[src/rtl/dma_rd_burst_ctrl_pkg.sv]
// Shared widths, FSM state codes and 4 KB page constants for the DMA read burst controller.
package dma_rd_burst_ctrl_pkg;

   localparam int unsigned AXI_ADDR_W = 32;
   localparam int unsigned AXI_LEN_W  = 8;

   localparam int unsigned PAGE_BYTES = 4096;
   localparam int unsigned PAGE_OFF_W = 12;

   typedef enum logic [1:0] {
      BRC_IDLE  = 2'd0,
      BRC_ISSUE = 2'd1,
      BRC_DATA  = 2'd2
   } brc_state_e;

endpackage

[src/rtl/dma_rd_burst_len.sv]
// Burst sizing: beats = min(remaining words, 2**LEN_W, page limit). Purely combinational.
module dma_rd_burst_len #(
   parameter int unsigned CNT_W = 24,
   parameter int unsigned LEN_W = 8,
   parameter int unsigned LIM_W = 13
) (
   input  logic [CNT_W-1:0] remaining_i,
   input  logic [LIM_W-1:0] page_lim_i,
   output logic [LEN_W:0]   beats_o
);

   localparam int unsigned CW = (CNT_W > LIM_W) ? CNT_W : LIM_W;

   logic [CW-1:0] rem_w;
   logic [CW-1:0] lim_w;
   logic [CW-1:0] max_w;
   logic [CW-1:0] cap_w;
   logic [CW-1:0] min_w;

   always_comb begin
      rem_w   = CW'(remaining_i);
      lim_w   = CW'(page_lim_i);
      max_w   = CW'(1) << LEN_W;
      cap_w   = (lim_w < max_w) ? lim_w : max_w;
      min_w   = (rem_w < cap_w) ? rem_w : cap_w;
      beats_o = (LEN_W+1)'(min_w);
   end

endmodule

[src/rtl/dma_rd_burst_ctrl.sv]
// Splits a (start address, word count) read command into AXI INCR bursts for dma_axi_r.
// Define DMA_RD_4K_SPLIT_EN to keep every burst inside one 4 KB page.
module dma_rd_burst_ctrl
   import dma_rd_burst_ctrl_pkg::*;
#(
   parameter int unsigned ADDR_W = AXI_ADDR_W,
   parameter int unsigned DATA_W = 32,
   parameter int unsigned LEN_W  = AXI_LEN_W,
   parameter int unsigned CNT_W  = 24
) (
   input  logic              clk,
   input  logic              rst_n,
   input  logic              cmd_start,
   input  logic [ADDR_W-1:0] cmd_addr,
   input  logic [CNT_W-1:0]  cmd_words,
   output logic              busy,
   output logic              done,
   output logic              rd_valid,
   output logic [ADDR_W-1:0] rd_addr,
   output logic [LEN_W-1:0]  rd_len,
   input  logic              rd_ready,
   input  logic              rd_dma_ready
);

   localparam int unsigned BYTES = DATA_W / 8;
   localparam int unsigned OFF   = $clog2(BYTES);
   localparam int unsigned LIM_W = (LEN_W + 1 > PAGE_OFF_W + 1) ? LEN_W + 1 : PAGE_OFF_W + 1;
   localparam logic [ADDR_W-1:0] ALIGN_MASK = ~ADDR_W'(BYTES - 1);

   brc_state_e        state_q, state_d;
   logic              busy_q, busy_d;
   logic              done_q, done_d;
   logic              valid_q, valid_d;
   logic [ADDR_W-1:0] addr_q, addr_d;
   logic [LEN_W-1:0]  len_q, len_d;
   logic [CNT_W-1:0]  rem_q, rem_d;
   logic [LEN_W-1:0]  beat_q, beat_d;

   logic [LIM_W-1:0]  page_lim;
   logic [LEN_W:0]    beats_w;
   logic [LEN_W:0]    cur_beats;
   logic [CNT_W-1:0]  rem_after;
   logic [ADDR_W-1:0] addr_after;

`ifdef DMA_RD_4K_SPLIT_EN
   logic [LIM_W-1:0]  page_room;
   assign page_room = LIM_W'(PAGE_BYTES) - LIM_W'(addr_q[PAGE_OFF_W-1:0]);
   assign page_lim  = page_room >> OFF;
`else
   assign page_lim  = LIM_W'(1) << LEN_W;
`endif

   dma_rd_burst_len #(
      .CNT_W (CNT_W),
      .LEN_W (LEN_W),
      .LIM_W (LIM_W)
   ) u_len (
      .remaining_i (rem_q),
      .page_lim_i  (page_lim),
      .beats_o     (beats_w)
   );

   // Current burst size is recovered from rd_len so the advance uses what the master was told.
   assign cur_beats  = {1'b0, len_q} + (LEN_W+1)'(1);
   assign rem_after  = rem_q - CNT_W'(cur_beats);
   assign addr_after = addr_q + (ADDR_W'(cur_beats) << OFF);

   always_ff @(posedge clk or negedge rst_n) begin
      if (!rst_n) begin
         state_q <= BRC_IDLE;
         busy_q  <= 1'b0;
         done_q  <= 1'b0;
         valid_q <= 1'b0;
         addr_q  <= '0;
         len_q   <= '0;
         rem_q   <= '0;
         beat_q  <= '0;
      end else begin
         state_q <= state_d;
         busy_q  <= busy_d;
         done_q  <= done_d;
         valid_q <= valid_d;
         addr_q  <= addr_d;
         len_q   <= len_d;
         rem_q   <= rem_d;
         beat_q  <= beat_d;
      end
   end

   always_comb begin
      state_d = state_q;
      busy_d  = busy_q;
      done_d  = 1'b0;
      valid_d = valid_q;
      addr_d  = addr_q;
      len_d   = len_q;
      rem_d   = rem_q;
      beat_d  = beat_q;

      case (state_q)
         BRC_IDLE: begin
            if (cmd_start) begin
               if (cmd_words != '0) begin
                  addr_d  = cmd_addr & ALIGN_MASK;
                  rem_d   = cmd_words;
                  busy_d  = 1'b1;
                  state_d = BRC_ISSUE;
               end else begin
                  done_d  = 1'b1;
               end
            end
         end
         BRC_ISSUE: begin
            if (rd_dma_ready) begin
               len_d   = LEN_W'(beats_w - (LEN_W+1)'(1));
               valid_d = 1'b1;
               beat_d  = '0;
               state_d = BRC_DATA;
            end
         end
         BRC_DATA: begin
            if (rd_ready) begin
               valid_d = 1'b0;
               beat_d  = beat_q + LEN_W'(1);
               if (beat_q == len_q) begin
                  addr_d = addr_after;
                  rem_d  = rem_after;
                  if (rem_after == '0) begin
                     busy_d  = 1'b0;
                     done_d  = 1'b1;
                     state_d = BRC_IDLE;
                  end else begin
                     state_d = BRC_ISSUE;
                  end
               end
            end
         end
         default: state_d = BRC_IDLE;
      endcase
   end

   assign busy     = busy_q;
   assign done     = done_q;
   assign rd_valid = valid_q;
   assign rd_addr  = addr_q;
   assign rd_len   = len_q;

endmodule
[config.mk]
export PLATFORM = asap7
export DESIGN_NAME = dma_rd_burst_ctrl
export DESIGN_NICKNAME = d
export VERILOG_FILES = /design/src/rtl/dma_rd_burst_ctrl_pkg.sv /design/src/rtl/dma_rd_burst_len.sv /design/src/rtl/dma_rd_burst_ctrl.sv
export SDC_FILE = /design/constraint.sdc
export NUM_CORES = 1
export LEC_CHECK = 0
export BUFFER_PORTS_ARGS = -buffer_cell BUFx2_ASAP7_75t_R
export CORE_AREA = 1.5 1.5 18.5 18.7
export CORNER = TC
export CTS_BUF_LIST = BUFx8_ASAP7_75t_R
export DETAILED_ROUTE_END_ITERATION = 10
export DIE_AREA = 0 0 20 20.2
export PLACE_DENSITY = 0.63
export SLEW_MARGIN = 0
export SYNTH_ARGS = -nofsm -noshare
export SYNTH_HDL_FRONTEND = slang
export SYNTH_SLANG_ARGS = --single-unit
[constraint.sdc]
# times in ps, capacitances in fF
create_clock -name clk -period 614 [get_ports clk]
set_clock_uncertainty 20 [all_clocks]
set_input_delay 61.4 -clock clk [delete_from_list [all_inputs] [get_ports clk]]
set_output_delay 61.4 -clock clk [all_outputs]
set_load 1 [all_outputs]
* Yosys cells after proc, flatten, opt, wreduce, memory -nomap -nowiden
Cells that the tools add are included.
Storage, ports and cells: register bits 77, output and inout bits 43
Cells by class: equality and inequality tests 9, reduce and logical (&&, ||, !) cells 10, $add $sub $neg 5, magnitude comparators 1, multiplexer cells 36
Operators by type and width (count):
- two-way mux 32 bit | 4
- two-way mux 24 bit | 4
- one-hot mux 32 bit (2 select lines) | 1
- one-hot mux 24 bit (2 select lines) | 1
- adder 32 x 11 -> 32 bit | 1
- logical NOT 24 bit | 1
- less-than comparator 24 x 9 -> 1 bit (second input constant) | 1
- two-way mux 8 bit | 3
- nonzero test 24 bit | 1
- subtractor 24 x 9 -> 24 bit | 1
- one-hot mux 8 bit (2 select lines) | 1
- two-way mux 1 bit | 13
- != test 2 bit (second input constant) | 6
- two-way mux 2 bit | 5
- AND reduction 5 bit | 2
- adder 8 x 1 -> 9 bit (second input constant) | 1
- adder 8 x 1 -> 8 bit (second input constant) | 1
- equality test 8 bit | 1
- subtractor 8 x 1 -> 8 bit (second input constant) | 1
- one-hot mux 1 bit (2 select lines) | 3
- one-hot mux 2 bit (3 select lines) | 1
- AND reduction 6 bit | 1
- nonzero test 2 bit | 2
- AND reduction 3 bit | 1
- other kinds (4) | 4

* Depth between registers and ports, before layout
depth in word-level cells 7, gate-level depth with buffers 16, depth with buffers taken out 14

* Cells and area by module
A second synthesis with hierarchy kept.
Unflattened totals: cell total of the unflattened synthesis 837, area total of the unflattened synthesis 104.291 um^2
Modules (own cells, without submodules):
- dma_rd_burst_ctrl | times used 1, area each 96.957 um^2, sequential area each 28.431 um^2, cells each 760
- dma_rd_burst_len | times used 1, area each 7.334 um^2, sequential area each 0.000 um^2, cells each 77

* Worst setup path after synthesis
OpenSTA, ideal clock, no wires.
path kind register to register, start point register len_q[0] (netlist: rd_len[0]), end point register done_q (netlist: done), arrival time 556.2 ps, setup time 21.5 ps, slack 16.3 ps, stages on the path, launching flop included 17, required time 572.5 ps, cells stage by stage DFFASRHQNx1 BUFx2 BUFx2 XNOR2x2 INVx1 FAx1 FAx1 INVx1 AO221x1 AND3x1 AOI221x1 OA31x2 AND2x2 XOR2x2 AND5x1 AND4x1 AO32x1
Between the ends: word-level cells in the longest chain between the ends 7, elaborated cells on any way between the ends 8
Ends and longest elaborated chain:
- start: declaration | line dma_rd_burst_ctrl.sv:35 | logic [LEN_W-1:0] len_q, len_d;
- start signal: assignment | line dma_rd_burst_ctrl.sv:84 | len_q <= len_d;
- adder 8 x 1 -> 9 bit | line dma_rd_burst_ctrl.sv:64 | assign cur_beats = {1'b0, len_q} + (LEN_W+1)'(1);
- subtractor 24 x 9 -> 24 bit | line dma_rd_burst_ctrl.sv:65 | assign rem_after = rem_q - CNT_W'(cur_beats);
- logical NOT 24 bit | line dma_rd_burst_ctrl.sv:128 | if (rem_after == '0) begin
- two-way mux 1 bit | line dma_rd_burst_ctrl.sv:128
- two-way mux 1 bit (*) | line dma_rd_burst_ctrl.sv:125 | if (beat_q == len_q) begin
- two-way mux 1 bit (*) | line dma_rd_burst_ctrl.sv:122 | if (rd_ready) begin
- one-hot mux 1 bit (2 select lines) (*) | line dma_rd_burst_ctrl.sv:100 | case (state_q)
- named net done_d | line dma_rd_burst_ctrl.sv:32 | logic done_q, done_d;
- end signal: assignment | line dma_rd_burst_ctrl.sv:81 | done_q <= done_d;
- end: declaration | line dma_rd_burst_ctrl.sv:32
The timed path passes the listed nets; every way through them passes the cells marked *. A chain may end at the register's enable or synchronous reset.

* Final worst setup path
start point register len_q[1] (netlist: rd_len[1]), end point register done_q (netlist: done)
Same word-level chain as after synthesis.

==> flow_metrics.env <==
export IMPL_status="completed"
export IMPL_post_dp_hpwl_microns=1780
export IMPL_dr_wl_m4_microns=216
export IMPL_dr_pass1_iters=4
export IMPL_post_cts_setup_buffers=0
export IMPL_max_freq_mhz=1750
export IMPL_hp_start="cmd_words[15]"
export IMPL_route_detailed_drc=0
export IMPL_grt_pass1_wl_microns=3530
export IMPL_cp_max_fo=12
export IMPL_slowest_delay_ps=63
export IMPL_post_place_ws_ps=47.9
export IMPL_rsz0062_at_grt="no"
export IMPL_fill_cells=1453
export IMPL_finalSetupViolCount=0
export IMPL_grt_max_degree=76
export IMPL_hold_path_class="in2reg"
export IMPL_yosysSeqAreaShare_pct=32.3
export IMPL_multi_input_area_sq_um=52.7
export IMPL_die_width_microns=20
export IMPL_syn_inst=660
export IMPL_power_leakage_nw=76.4
export IMPL_port_buffers=99
export IMPL_numCtsBuffers=9
export IMPL_vias_per_cell=7.46
export IMPL_rows=63
export IMPL_r2r_end="done"
export IMPL_antenna_cells=0
export IMPL_r2r_setup_slack_ps=42
export IMPL_worstSetupEndpointType="flop"
export IMPL_core_area_sq_um=288
export IMPL_grt_overflow_total=0
export IMPL_worstPathRequired_ps=632
export IMPL_cts_tree="done"
export IMPL_finalSetupTns_ps=0
export IMPL_ant_nets=0
export IMPL_wl_microns=2360
export IMPL_cp_start_kind="flop"
export IMPL_clk_latency_ps=56
export IMPL_drv_cap=0
export IMPL_period_share_pct=93.1
export IMPL_worst_slack_ps=42.5
export IMPL_vdd_ir_drop_max_mv=2.86
export IMPL_reg2reg_depth=14
export IMPL_layoutNonFillerInstCount=951
export IMPL_startpoint="rd_len[1]"
export IMPL_synth_seq_cells=75
export IMPL_final_hold_violation_count=0
export IMPL_holdPathEnd="rem_q[15]"
export IMPL_maxSlewViolCount=0
export IMPL_cts_root_buffer_cell="BUFx8"
export IMPL_r2r_start="rd_len[1]"
export IMPL_io_pins=104
export IMPL_initial_core_util_pct=30.5
export IMPL_cts_max_level=3
export IMPL_hold_depth=3
export IMPL_grtUsageTotal_pct=6.87
export IMPL_total_power_mw=0.958
export IMPL_cts_resized=0
export IMPL_yosysWarnings=1
export IMPL_area_growth_pct=16.8
export IMPL_syn_area_per_cell_sq_um=0.133
export IMPL_cpMaxStageDelayCell="DFFASRHQNx1"
export IMPL_synthesis_area_sq_um=88.1
export IMPL_slew_headroom_pct=12.9
export IMPL_cp_data_arrival_time_ps=589
export IMPL_power_density_nw_per_um2=9310
export IMPL_worst_slew_pin_slew_ps=279
export IMPL_drive_gt1_share_pct=33.0
export IMPL_clk_pin_slew_ps=18
export IMPL_wl_m3_microns=1090
export IMPL_clockBufferDepth=2
export IMPL_register_area_sq_um=28.4
export IMPL_die_area_sq_um=404
export IMPL_layout_min_cycle_time_ps=572
export IMPL_wl_m2_microns=942
export IMPL_cts_sinks=75
export IMPL_final_nets=885
export IMPL_ys_flop_type="DFFASRHQNx1"
export IMPL_yosys_cell_types_count=44
export IMPL_num_vias=7093
export IMPL_post_place_cells=935
export IMPL_place_congestion=0.564
export IMPL_ys_async_sr_fraction_pct=100
export IMPL_routedWlPerCell_microns=2.48
export IMPL_ctsHoldBuffers=0
export IMPL_crit_path_cell_trace="BUFx3, OR3x1, NAND2x1, FAx1, INVx1, AO221x1, AND3x1, AOI221x1, OA31x2, AND2x2, XOR2x2, AND5x1, AND4x1, AO32x1"
export IMPL_drt_iter0_drc=185
export IMPL_chipHeight_microns=20.2
export IMPL_worst_setup_path_type="reg2reg"
export IMPL_grt_pass1_vias=6274
[worst max-delay path, delay by kind of cell (launching register included)]
family          cells  cell delay [ps]
simple gates        6              217
compound gates      4              120
flops               1               63
buf+inv             2               58
xor+xnor            1               36
fa+ha+maj           1               33
[cell families after synthesis]
group,Yosys count,synth area share [%]
AOI/OAI and AO/OA,188,25.6
xor gates and xnor gates,59,10.7
adders and majority gates,10,1.82
buffers and inverters,123,7.80
DFF,75,32.3
other,2,0.0993
and+or+nand+nor,203,21.6
[how the worst max path moves through the flow]
stage                             end  slack (ps)  cells after the start
after floorplan                  done          16                     16
after global placement           done          49                     14
after detailed placement         done          48                     14
after CTS                 rd_addr[31]          46                     14
after global routing      rd_addr[31]          24                     14
final                            done          42                     14
[power breakdown]
group | internal [mW] | total [mW] | switching [mW] | leakage (nW)
Combinational | 0.266 | 0.544 | 0.278 | 60.2
Clock | 0.0593 | 0.119 | 0.0592 | 2.92
Sequential | 0.220 | 0.295 | 0.0750 | 13.3
Total | 0.546 | 0.958 | 0.412 | 76.4
[layer usage]
layer	global-route usage (%)	part of all wire (%)	vias to the layer above
M1	-	-	2598
M2	16.5	40	3996
M3	13.1	46	418
M4	1.79	9.1	81
M5	2.11	4.7	0
M6	0	0	0
M7	0	0	-
[sequential cells by signal, summed over array words and instances, names as in the netlist]
register / count
busy: 1
rd_len: 8
rem_q: 24
rd_valid: 1
rd_addr: 30
done: 1
state_q: 2
beat_q: 8
[layout by cell type (no fill, tap or decap), types with 2 or more instances in the layout]
cell / instances
OA22x2: 5
AO31x2: 3
NAND2x1: 28
XOR2x2: 7
AND4x1: 12
TIELOx1: 2
FAx1: 4
OR4x1: 17
AOI22x1: 7
NOR2x1: 24
OAI21x1: 19
BUFx3: 18
AOI21x1: 22
AO222x2: 3
XNOR2x2: 52
AO32x1: 13
OA211x2: 11
AO21x1: 42
OAI22x1: 4
BUFx8: 10
INVx4: 3
TIEHIx1: 75
AO221x1: 13
OR2x2: 8
AND5x1: 6
INVx1: 78
OA31x2: 3
OA21x2: 24
AND2x2: 10
OR5x1: 11
AO22x1: 15
NOR3x1: 2
MAJx2: 6
DFFASRHQNx1: 75
BUFx2: 99
AND3x1: 46
BUFx6f: 2
INVx2: 2
OR3x1: 34
NAND3x1: 2
[metrics by stage]
step                      hold WS (ps)  util (%)  cell area, sq um
after global routing              5.50      35.7               103
after floorplan                   20.2         -              91.4
after CTS                         5.85      35.7               103
after detailed placement          39.1      34.9               101
final                             7.88      35.7               103
after global placement            37.6      34.9               101
[area by class of cell]
class	count	share of cell area, %
Clock inverter	6	0.468
Inverter	78	3.32
Clock buffer	10	1.70
Tie cell	77	3.27
Multi-Input combinational cell	460	51.2
Tap cell	126	3.57
Timing Repair Buffer	119	8.83
Sequential cell	75	27.6
[synthesized netlist by cell type, drive strengths merged, types with 2 or more instances]
| master | instances | area, sq um |
|---|---|---|
| INV | 78 | 3.41 |
| DFFASRHQN | 75 | 28.4 |
| XNOR2 | 52 | 8.34 |
| AND3 | 47 | 4.13 |
| BUF | 45 | 3.46 |
| AO21 | 42 | 3.67 |
| OR3 | 35 | 3.08 |
| NAND2 | 28 | 2.45 |
| NOR2 | 25 | 2.25 |
| OA21 | 24 | 2.45 |
| AOI21 | 22 | 2.57 |
| OAI21 | 19 | 2.22 |
| OR4 | 17 | 1.74 |
| AO22 | 15 | 1.97 |
| AO221 | 13 | 1.90 |
| AO32 | 13 | 1.52 |
| AND4 | 12 | 1.22 |
| OA211 | 11 | 1.28 |
| OR5 | 11 | 1.28 |
| AND2 | 10 | 0.875 |
| OR2 | 8 | 0.700 |
| AOI22 | 7 | 1.02 |
| XOR2 | 7 | 1.12 |
| AND5 | 6 | 0.700 |
| MAJ | 6 | 0.787 |
| OA22 | 5 | 0.729 |
| FA | 4 | 0.816 |
| OAI22 | 4 | 0.583 |
| AO222 | 3 | 0.525 |
| AO31 | 3 | 0.700 |
| OA31 | 3 | 0.656 |
| NAND3 | 2 | 0.321 |
| NOR3 | 2 | 0.321 |
(Power assumes the default switching activity.)
